$ cat config.mk
export PLATFORM = asap7
export DESIGN_NAME = adder_scan_observe
export DESIGN_NICKNAME = d
export VERILOG_FILES = /design/src/rtl/adder_dft_pkg.sv /design/src/rtl/scan_shift_reg.sv /design/src/rtl/adder_scan_observe.sv
export SDC_FILE = /design/constraint.sdc
export NUM_CORES = 1
export LEC_CHECK = 0
export BUFFER_PORTS_ARGS = -buffer_cell BUFx2_ASAP7_75t_R
export CAP_MARGIN = 10
export CORE_MARGIN = 1.5
export CORE_UTILIZATION = 52
export CORNER = BC
export CTS_BUF_LIST = BUFx8_ASAP7_75t_R
export DETAILED_ROUTE_END_ITERATION = 10
export PLACE_DENSITY = 0.79
export SLEW_MARGIN = 40
export SYNTH_ARGS = -nofsm -noshare
export SYNTH_HDL_FRONTEND = slang
export SYNTH_SLANG_ARGS = --single-unit
$ cat constraint.sdc
# times in ps, capacitances in fF
create_clock -name clk -period 152 [get_ports clk]
set_input_delay 15.2 -clock clk [delete_from_list [all_inputs] [get_ports clk]]
set_output_delay 15.2 -clock clk [all_outputs]
set_load 5 [all_outputs]
$ cat src/rtl/adder_dft_pkg.sv
// ---------------------------------------------------------------------------
// adder_dft_pkg
// Shared definitions for the adder DFT blocks (input-side test-mode mux and
// output-side scan observation).
//   ADDER_W       : default adder data width
//   scan_state_t  : observation FSM states (ST_IDLE, ST_SHIFT, ST_DONE)
//   cnt_width()   : width of a counter able to hold values 0 .. n-1
// ---------------------------------------------------------------------------
package adder_dft_pkg;

    localparam int ADDER_W = 16;

    typedef enum logic [1:0] {
        ST_IDLE  = 2'd0,
        ST_SHIFT = 2'd1,
        ST_DONE  = 2'd2
    } scan_state_t;

    // Never return zero, so a degenerate width still gives a legal vector.
    function automatic int cnt_width(input int n);
        return (n <= 2) ? 1 : $clog2(n);
    endfunction

endpackage

$ cat src/rtl/scan_shift_reg.sv
// ---------------------------------------------------------------------------
// scan_shift_reg
// Generic capture/shift register for a scan segment: parallel load, then
// serial shift toward bit 0 with enable. Serial data enters at the MSB.
// Ports:
//   clk       in   rising-edge clock
//   rst       in   synchronous active-high reset (clears the register)
//   load      in   parallel load of load_data (wins over shift_en)
//   load_data in   [W-1:0] data to capture
//   shift_en  in   shift right by one, scan_in into bit W-1
//   scan_in   in   serial input
//   ser_out   out  current bit 0 of the register
// ---------------------------------------------------------------------------
module scan_shift_reg #(
    parameter int W = 17
) (
    input  logic         clk,
    input  logic         rst,
    input  logic         load,
    input  logic [W-1:0] load_data,
    input  logic         shift_en,
    input  logic         scan_in,
    output logic         ser_out
);

    logic [W-1:0] sreg;

    always_ff @(posedge clk) begin
        if (rst) begin
            sreg <= '0;
        end else if (load) begin
            sreg <= load_data;
        end else if (shift_en) begin
            sreg <= {scan_in, sreg[W-1:1]};
        end
    end

    assign ser_out = sreg[0];

endmodule

$ cat src/rtl/adder_scan_observe.sv
// ---------------------------------------------------------------------------
// adder_scan_observe
// Observation-side DFT block for the N-bit adder. On start (in IDLE) it
// captures {cout, sum} and shifts it out LSB first on scan_out, one bit per
// unstalled cycle, then pulses done. scan_in daisy-chains a downstream
// segment into the MSB of the shift register.
// Ports:
//   clk        in   rising-edge clock
//   rst        in   synchronous active-high reset, highest priority
//   sum        in   [N-1:0] adder sum to observe
//   cout       in   adder carry-out to observe
//   start      in   capture request, honoured only in IDLE
//   stall      in   freezes shifting while high
//   scan_in    in   serial data into the shift register MSB
//   scan_out   out  serial data (sum[0] first, cout last); 0 when not valid
//   scan_valid out  scan_out carries a captured bit
//   busy       out  high in SHIFT and DONE
//   done       out  one-cycle pulse after the last bit
// ---------------------------------------------------------------------------
module adder_scan_observe
    import adder_dft_pkg::*;
#(
    parameter int N     = ADDER_W,
    parameter int CNT_W = cnt_width(N + 1)
) (
    input  logic         clk,
    input  logic         rst,
    input  logic [N-1:0] sum,
    input  logic         cout,
    input  logic         start,
    input  logic         stall,
    input  logic         scan_in,
    output logic         scan_out,
    output logic         scan_valid,
    output logic         busy,
    output logic         done
);

    localparam logic [CNT_W-1:0] LAST_BIT = CNT_W'(N);

    scan_state_t      state, state_next;
    logic [CNT_W-1:0] count, count_next;
    logic             load, shift_en, sreg_out;

    scan_shift_reg #(
        .W (N + 1)
    ) u_sreg (
        .clk       (clk),
        .rst       (rst),
        .load      (load),
        .load_data ({cout, sum}),
        .shift_en  (shift_en),
        .scan_in   (scan_in),
        .ser_out   (sreg_out)
    );

    always_ff @(posedge clk) begin
        if (rst) begin
            state <= ST_IDLE;
            count <= '0;
        end else begin
            state <= state_next;
            count <= count_next;
        end
    end

    // Next-state and outputs. The counter saturates at N on the final shift
    // so it never leaves the 0..N range.
    always_comb begin
        state_next = state;
        count_next = count;
        load       = 1'b0;
        shift_en   = 1'b0;
        scan_out   = 1'b0;
        scan_valid = 1'b0;
        busy       = 1'b0;
        done       = 1'b0;
        case (state)
            ST_IDLE: begin
                if (start) begin
                    load       = 1'b1;
                    count_next = '0;
                    state_next = ST_SHIFT;
                end
            end
            ST_SHIFT: begin
                scan_out   = sreg_out;
                scan_valid = 1'b1;
                busy       = 1'b1;
                if (!stall) begin
                    shift_en = 1'b1;
                    if (count == LAST_BIT) begin
                        state_next = ST_DONE;
                    end else begin
                        count_next = count + CNT_W'(1);
                    end
                end
            end
            ST_DONE: begin
                busy       = 1'b1;
                done       = 1'b1;
                state_next = ST_IDLE;
            end
            default: begin
                state_next = ST_IDLE;
            end
        endcase
    end

endmodule

==> results_dict.tcl, run 1 <==
set metrics [dict create \
    status "complete, but fails checks" \
    violations "setup timing" \
    fin_crit_sh 1.09 \
    htree_levels 1 \
    cp_cell_sequence "BUFx6f > INVx4 > NAND2x2 > BUFx3 > NOR2x1 > BUFx3" \
    diodes 0 \
    clk_pin_slew_ps 13 \
    ys_seq_area_frac 0.385 \
    clock_latency_ps 35 \
    cp_common_cell "BUFx3" \
    die_h_um 8.91 \
    holdPathEnd "state[1]" \
    worstSetupPathType "flip-flop to primary output" \
    cp_max_fo 4 \
    maxCapViolations 0 \
    wl_m4_um 36 \
    drt-initial-drc-count 21 \
    cp-start-kind "flip-flop" \
    slowest_stage "DFFHQNx2" \
    cp_num_buf_inv 4 \
    wl_per_cell_um 1.80 \
    final_core_util 0.731 \
    dieArea_um2 79.4 \
    ys_ff_latch 24 \
    period_minus_slack_ps 166 \
    hp-start "stall" \
    antenna_left 0 \
    io_buffers 25 \
    power_density_mw_per_mm2 26100 \
    drt-m2-wl_um 147 \
    gp_congestion 0.479 \
    synth_cell_types 21 \
    r2r_start "state[0]" \
    cp-end-kind "primary output" \
    avgSynthCellArea_um2 0.141 \
    cts_buffer_depth 2 \
    remaining_drc_errors 0 \
    vias 1399 \
    dpl_worst_slack_ps -6.91 \
    crit_family "buffers and inverters" \
    grt_pass1_vias 1351 \
    initial_core_util 0.545 \
    whs_path_depth 3 \
    grt_pass1_wl_um 618 \
    pin_count 26 \
    fin_area_um2 24.4 \
    die_width_um 8.91 \
    synthesis.area_um2 18.2 \
    cp.arrival_ps 151 \
    finalHoldViolations 0 \
    syn_inst 129 \
    dp.final_hpwl_um 261 \
    drt_wl_total_um 390 \
    grt_setup_unrepaired "true" \
    fin_worst_skew_ps 1.54 \
    clkSinkCount 24 \
    yosysWarnings 1 \
    cts_tree "built" \
    setup_violations 25 \
    p_total_mw 0.637 \
    power.leakage_nw 14.6 \
    syn_to_final_growth_pct 34.2 \
    gr-total-overflow 0 \
    maxSlewViolCount 0 \
    tightest_slew_ps 46.2 \
    dr.pass1.iters 2 \
    num_rows 21 \
    final_nets 198 \
    placed_area_um2 21.8 \
    nFillCells 165 \
    synth_nets 151 \
    cts-root-buf "BUFx8" \
    drive_above_1_share 0.503 \
    worstRegToRegCells 6 \
    cts_buffers 3 \
    cp_slowest_stage_delay_ps 44 \
    reg2reg_to "u_sreg.sreg[4]" \
    grtUsageTotal 0.0593 \
    relSlewSlack 0.856 \
    coreArea_um2 33.4 \
    max_freq_ghz 6.02 \
    r2r_slack_ps -13 \
    irDropWorstVdd_mv 16.5 \
    hold_class "input port to flip-flop" \
    required_ps 137 \
    layout_setup_ws_ps -14.0 \
    via_per_inst 6.45 \
    grt_max_degree 14 \
    m3_length_um 195 \
]
final cells by class:
class                           count  area, um^2  share of cell area
Inverter                           10       0.510              0.0209
Clock buffer                        4       0.700              0.0287
Multi-Input combinational cell     88        10.3               0.422
Sequential cell                    24        7.03               0.288
Timing Repair Buffer               49        4.65               0.191
Tap cell                           42        1.22              0.0502
worst min-delay path: stages:
cell and delay [ps]:
BUFx2 13, INVx1 9, AND4x1 12
kinds of logic after synthesis:
family,after synthesis,share of synthesized area
buf+inv,18,0.0617
simple gates,42,0.220
compound gates,45,0.334
flops,24,0.385
per-layer routing:
| metal | global-route usage | up-vias | share of wire |
|---|---|---|---|
| M4 | 0.0245 | 13 | 0.092 |
| M2 | 0.129 | 742 | 0.38 |
| M5 | 0.0182 | 0 | 0.028 |
| M3 | 0.117 | 79 | 0.50 |
| M7 | 0 | - | 0 |
| M6 | 0 | 0 | 0 |
| M1 | - | 565 | - |
synthesized netlist by cell type:
cell type  number  area, um^2
BUFx3           2       0.175
OA21x2          2       0.204
OR3x1           7       0.612
BUFx6f          1       0.146
AO21x1          3       0.262
INVx1          10       0.437
DFFHQNx1       24        7.00
NOR2x1          2       0.175
OR5x1           2       0.233
AND2x4          1       0.146
AND3x4          1       0.204
AND2x2          2       0.175
AOI21x1         5       0.583
OA211x2        17        1.98
OAI21x1         2       0.233
AND5x1          1       0.117
BUFx2           5       0.365
OR2x2           3       0.262
NAND2x1        19        1.66
AND4x1          4       0.408
AOI211x1       16        2.80
report_power, final:
part	switching, mW	total (mW)	internal [mW]
Combinational	0.0754	0.162	0.0868
Clock	0.0768	0.196	0.119
Sequential	0.0130	0.278	0.265
Total	0.165	0.637	0.471
placed cells by master (no fill, tap or decap):
cell | Yosys | final
OR2x2 | 3 | 3
AND2x4 | 1 | 1
NOR2x2 | 0 | 1
AND2x2 | 2 | 2
NAND2x2 | 0 | 1
OA211x2 | 17 | 17
AOI21x1 | 5 | 5
INVx1 | 10 | 7
BUFx6f | 1 | 6
INVx4 | 0 | 1
OR3x2 | 0 | 1
OAI21x1 | 2 | 2
AND3x4 | 1 | 1
BUFx12f | 0 | 2
BUFx8 | 0 | 4
DFFHQNx1 | 24 | 22
AND4x1 | 4 | 4
NOR2x1 | 2 | 1
BUFx4 | 0 | 1
INVx2 | 0 | 2
NAND2x1 | 19 | 18
OR5x1 | 2 | 2
AO21x1 | 3 | 3
OA21x2 | 2 | 3
BUFx2 | 5 | 24
AOI211x1 | 16 | 16
OR3x1 | 7 | 6
DFFHQNx2 | 0 | 2
BUFx3 | 2 | 16
AND5x1 | 1 | 1
registers in the layout (all words and copies together), names as in the netlist:
name / flops
count: 5
state: 2
u_sreg.sreg: 17
through the flow:
stage | TNS [ps] | hold slack, ps | std cells
CTS | -165 | 3.40 | 214
global route | -356 | 5.55 | 217
detailed placement | -71.3 | 37.0 | 200
floorplan | -29.5 | 23.1 | 129
global placement | -24.9 | 36.3 | 200
finish | -248 | 5.00 | 217
how the worst max path moves through the flow:
stage	from	end	slack, ps	cells after the start
6_report	state[0]	scan_out	-14	6
3_3_place_gp	state[0]	state[1]	-3	6
3_5_place_dp	state[0]	u_sreg.sreg[15]	-7	5
4_1_cts	state[0]	scan_out	-12	6
2_1_floorplan	state[0]	u_sreg.sreg[7]	-3	5
5_1_grt	state[0]	scan_out	-18	6
what timing repair did:
item	in CTS	in global routing
endpoints found under the hold margin	2	0
hold buffers	1	0
setup buffers	7	2
endpoints found under the setup margin	22	25
cloned	2	1
pin swaps	6	3
gates resized for setup	18	3
Power figures use the tool's default switching activity.
==> run 2, diff against run 1 <==
--- a/config.mk
+++ b/config.mk
@@ -13,6 +13,7 @@
 export CTS_BUF_LIST = BUFx8_ASAP7_75t_R
 export DETAILED_ROUTE_END_ITERATION = 10
 export PLACE_DENSITY = 0.79
+export SKIP_LAST_GASP = 1
 export SLEW_MARGIN = 40
 export SYNTH_ARGS = -nofsm -noshare
 export SYNTH_HDL_FRONTEND = slang
==> results_dict.tcl, run 2 (same netlist as run 1, synthesis figures left out) <==
set metrics [dict create \
    status "complete, but fails checks" \
    violations "setup timing" \
    dr.pass1.iters 2 \
    diodes 0 \
    tns_ps -248 \
    path_depth 6 \
    coreArea_um2 33.4 \
    cp_common_cell "BUFx3" \
    gp_congestion 0.479 \
    cp_max_fo 4 \
    tightest_slew_ps 46.2 \
    cp_num_buf_inv 4 \
    largest_reg_flops 17 \
    grt_pass1_vias 1349 \
    drt_wl_total_um 390 \
    grtUsageTotal 0.0593 \
    wl_per_cell_um 1.80 \
    dp.final_hpwl_um 261 \
    pin_count 26 \
    power.leakage_nw 14.6 \
    worstSetupPathType "flip-flop to primary output" \
    crit_family "buffers and inverters" \
    mostFrequentLayoutCells "24 x BUFx2, 22 x DFFHQNx1, 18 x NAND2x1, 17 x OA211x2" \
    r2r_slack_ps -13 \
    cp.arrival_ps 151 \
    period_minus_slack_ps 166 \
    vias 1417 \
    cts_buffers 3 \
    clock_latency_ps 35 \
    grt_pass1_wl_um 618 \
    whs_path_depth 3 \
    max_freq_ghz 6.03 \
    final_nets 198 \
    initial_core_util 0.545 \
    antenna_left 0 \
    maxCapViolations 0 \
    io_buffers 25 \
    cts-root-buf "BUFx8" \
    via_per_inst 6.53 \
    p_total_mw 0.636 \
    relSlewSlack 0.856 \
    gr-total-overflow 0 \
    hold_class "input port to flip-flop" \
    setup_violations 25 \
    final_common_cell "BUFx2" \
    dp_cells 200 \
    stdcell_count 217 \
    die_h_um 8.91 \
    cts_tree "built" \
    cts_buffer_depth 2 \
    htree_levels 1 \
    syn_to_final_growth_pct 34.2 \
    fin_worst_skew_ps 1.60 \
    finalHoldViolations 0 \
    cp-start-kind "flip-flop" \
    irDropWorstVdd_mv 16.5 \
    drive_above_1_share 0.503 \
    clkSinkCount 24 \
    power_density_mw_per_mm2 26100 \
    worstRegToRegCells 6 \
    cp-end-kind "primary output" \
    cp_cell_sequence "BUFx6f > INVx4 > NAND2x2 > BUFx3 > NOR2x1 > BUFx3" \
    required_ps 137 \
    num_rows 21 \
    layout_setup_ws_ps -14.0 \
    remaining_drc_errors 0 \
    fin_crit_sh 1.09 \
    grt_max_degree 14 \
    top_register "u_sreg.sreg" \
    drt-initial-drc-count 20 \
    dieArea_um2 79.4 \
    slowest_stage "DFFHQNx2" \
    die_width_um 8.91 \
    clk_pin_slew_ps 13 \
    reg_top3 "u_sreg.sreg: 17 flops, count: 5 flops, state: 2 flops" \
    grt_setup_unrepaired "true" \
    cp_slowest_stage_delay_ps 44 \
    maxSlewViolCount 0 \
]
## run 2: cell counts in the layout (fill, tap and decap cells not counted)
Identical to the previous run, type by type.
## run 2: final cells by class
type                            count  area, um^2
Multi-Input combinational cell     88        10.3
Fill cell                         165        8.97
Sequential cell                    24        7.03
Timing Repair Buffer               49        4.65
Tap cell                           42        1.22
Clock buffer                        4       0.700
Inverter                           10       0.510
## run 2: path summary, 6_finish.rpt
check | end | start
worst max-delay path | scan_out | state[0]
worst max register to register | u_sreg.sreg[4] | state[0]
worst min register to register | u_sreg.sreg[9] | u_sreg.sreg[9]
worst min-delay path | state[1] | stall
## run 2: timing repair
action | 4_1_cts | 5_1_grt
hold endpoints to repair | 2 | 0
gates resized for setup | 16 | 5
setup buffers | 7 | 2
cloned | 2 | 1
pin swaps | 2 | 6
endpoints found under the setup margin | 22 | 25
hold buffers | 1 | 0
## run 2: routing by layer
| layer | up-vias | track usage | wire, um |
|---|---|---|---|
| M1 | 565 | - | - |
| M2 | 759 | 0.129 | 147 |
| M3 | 80 | 0.117 | 195 |
| M4 | 13 | 0.0245 | 36 |
| M5 | 0 | 0.0182 | 11 |
| M6 | 0 | 0 | 0 |
| M7 | - | 0 | 0 |
## run 2: report_power, final
group / leakage [nW] / total, mW / switching, mW / internal, mW
clock network: 0.609 / 0.196 / 0.0766 / 0.119
logic: 9.99 / 0.162 / 0.0753 / 0.0868
registers: 3.97 / 0.278 / 0.0130 / 0.265
## run 2: stage by stage
| stage | hold slack [ps] | setup WS [ps] | cell area [um^2] | utilization |
|---|---|---|---|---|
| after floorplan | 23.1 | -3.35 | 18.2 | - |
| after global placement | 36.3 | -3.23 | 21.8 | 0.653 |
| after detailed placement | 37.0 | -6.91 | 21.8 | 0.653 |
| after global routing | 5.55 | -17.6 | 24.4 | 0.731 |
| final | 4.98 | -14.0 | 24.4 | 0.731 |
| after CTS | 3.40 | -12.2 | 24.0 | 0.718 |
## run 2: worst reg2reg max path: stages, from the launching register on
cell      delay (ps)
DFFHQNx2          44
BUFx3             19
AND3x4            26
BUFx12f           19
NAND2x1            7
OA211x2           26
AOI211x1          12
==> run 3, diff against run 2 <==
--- a/config.mk
+++ b/config.mk
@@ -6,13 +6,13 @@
 export NUM_CORES = 1
 export LEC_CHECK = 0
 export BUFFER_PORTS_ARGS = -buffer_cell BUFx2_ASAP7_75t_R
-export CAP_MARGIN = 10
+export CAP_MARGIN = 15
 export CORE_MARGIN = 1.5
-export CORE_UTILIZATION = 52
+export CORE_UTILIZATION = 56
 export CORNER = BC
 export CTS_BUF_LIST = BUFx8_ASAP7_75t_R
 export DETAILED_ROUTE_END_ITERATION = 10
-export PLACE_DENSITY = 0.79
+export PLACE_DENSITY = 0.81
 export SKIP_LAST_GASP = 1
 export SLEW_MARGIN = 40
 export SYNTH_ARGS = -nofsm -noshare
==> constraint.sdc (replaced) <==
# times in ps, capacitances in fF
create_clock -name clk -period 160 [get_ports clk]
set_input_delay 16 -clock clk [delete_from_list [all_inputs] [get_ports clk]]
set_output_delay 16 -clock clk [all_outputs]
set_load 5 [all_outputs]
==> results_dict.tcl, run 3 (same netlist as run 1, synthesis figures left out) <==
set metrics [dict create \
    irDropWorstVdd_mv 23.3 \
    fin_crit_sh 1.09 \
    power.leakage_nw 14.1 \
    die_h_um 8.70 \
    initial_core_util 0.594 \
    p_total_mw 0.576 \
    violations "setup timing" \
    drt-initial-drc-count 10 \
    fin_worst_skew_ps 2.58 \
    final_common_cell "BUFx2" \
    clk_pin_slew_ps 16 \
    reg_top3 "u_sreg.sreg: 17 flops, count: 5 flops, state: 2 flops" \
    gp_congestion 0.479 \
    setup_violations 21 \
    cts_buffer_depth 2 \
    cts_buffers 3 \
    final_nets 193 \
    cts-root-buf "BUFx8" \
    nFillCells 148 \
    worstSetupPathType "flip-flop to flip-flop" \
    vias 1416 \
    required_ps 183 \
    num_rows 20 \
    grt_setup_unrepaired "true" \
    dr.pass1.iters 2 \
    power_density_mw_per_mm2 24300 \
    cp.arrival_ps 197 \
    final_core_util 0.773 \
    finalHoldViolations 0 \
    cts_hold_buf 0 \
    cp_max_fo 7 \
    slowest_stage "DFFHQNx2" \
    cp_slowest_stage_delay_ps 44 \
    maxSlewViolCount 0 \
    maxCapViolations 0 \
    antenna_left 0 \
    hold_class "input port to flip-flop" \
    mostFrequentLayoutCells "26 x BUFx2, 22 x DFFHQNx1, 18 x NAND2x1, 17 x OA211x2, 16 x AOI211x1" \
    cp_cell_sequence "BUFx3 > BUFx6f > AND3x4 > BUFx6f > NAND2x1 > OA211x2 > AOI211x1" \
    syn_to_final_growth_pct 30.2 \
    diodes 0 \
    fin_area_um2 23.7 \
    clock_latency_ps 36 \
    die_width_um 8.70 \
    pin_count 26 \
    cts_tree "built" \
    tightest_slew_ps 46.9 \
    clkSinkCount 24 \
    gr-total-overflow 0 \
    dp.final_hpwl_um 260 \
    cp-start-kind "flip-flop" \
    period_minus_slack_ps 174 \
    via_per_inst 6.74 \
    grt_pass1_vias 1314 \
    relSlewSlack 0.854 \
    top_register "u_sreg.sreg" \
    drt_wl_total_um 379 \
    dieArea_um2 75.6 \
    status "complete, but fails checks" \
    max_freq_ghz 5.75 \
    io_buffers 25 \
    placed_area_um2 21.5 \
    grt_max_degree 15 \
    cp_common_cell "BUFx6f" \
    cp-end-kind "flip-flop" \
    drive_above_1_share 0.459 \
    largest_reg_flops 17 \
    coreArea_um2 30.6 \
    grtUsageTotal 0.0620 \
    layout_setup_ws_ps -14.1 \
    wl_per_cell_um 1.80 \
    remaining_drc_errors 0 \
    grt_pass1_wl_um 624 \
    htree_levels 1 \
]
## run 3: cell types whose count changed in the layout (fill, tap and decap cells not counted), sizes merged
cell	delta
BUF	-6
INV	+1
## run 3: layout make-up
cell class	instances	area, um^2	area share
clock buffer	3	0.525	0.0222
clock inverter	1	0.0729	0.00308
inverter	10	0.437	0.0185
multi-input combinational	88	10.3	0.437
sequential	24	7.03	0.297
tap	40	1.17	0.0493
timing repair buffer	44	4.11	0.174
## run 3: final timing paths
check                                     from  cells after the start  slack, ps               to
worst min register to register  u_sreg.sreg[7]                      1         40   u_sreg.sreg[7]
worst min-delay path                       rst                      2          1  u_sreg.sreg[13]
worst max-delay path                  state[1]                      7        -14  u_sreg.sreg[12]
worst max register to register        state[1]                      7        -14  u_sreg.sreg[12]
## run 3: worst max-delay path, delay by kind of cell, from the launching register on
kind | cells | cell delay (ps)
and+or+nand+nor | 2 | 32
DFF | 1 | 44
buffers and inverters | 3 | 45
AOI/OAI and AO/OA | 2 | 37
## run 3: power by group
part / total, mW / internal, mW / switching [mW]
Sequential: 0.264 / 0.252 / 0.0124
Combinational: 0.145 / 0.0755 / 0.0694
Clock: 0.167 / 0.0888 / 0.0780
## run 3: metrics by stage
stage	hold WS [ps]	std cells	setup TNS, ps	worst slack [ps]
CTS	1.05	208	-103	-9.54
detailed placement	38.7	195	-2.03	-0.413
finish	1.28	210	-181	-14.1
global placement	38.2	195	0	2.40
floorplan	22.5	129	0	1.72
global route	1.89	210	-217	-13.7
## run 3: per-layer routing
| layer | wire length, um | GRT usage | vias to the layer above |
|---|---|---|---|
| M1 | - | - | 555 |
| M2 | 142 | 0.132 | 760 |
| M3 | 190 | 0.125 | 89 |
| M4 | 34 | 0.0272 | 12 |
| M5 | 12 | 0.0168 | 0 |
| M6 | 0 | 0 | 0 |
| M7 | 0 | 0 | - |
## run 3: what timing repair did
item	CTS	global route
endpoints found under the setup margin	19	22
gates cloned	3	0
setup buffers	6	2
pin swaps	12	5
endpoints found under the hold margin	0	0
gates resized for setup	16	1
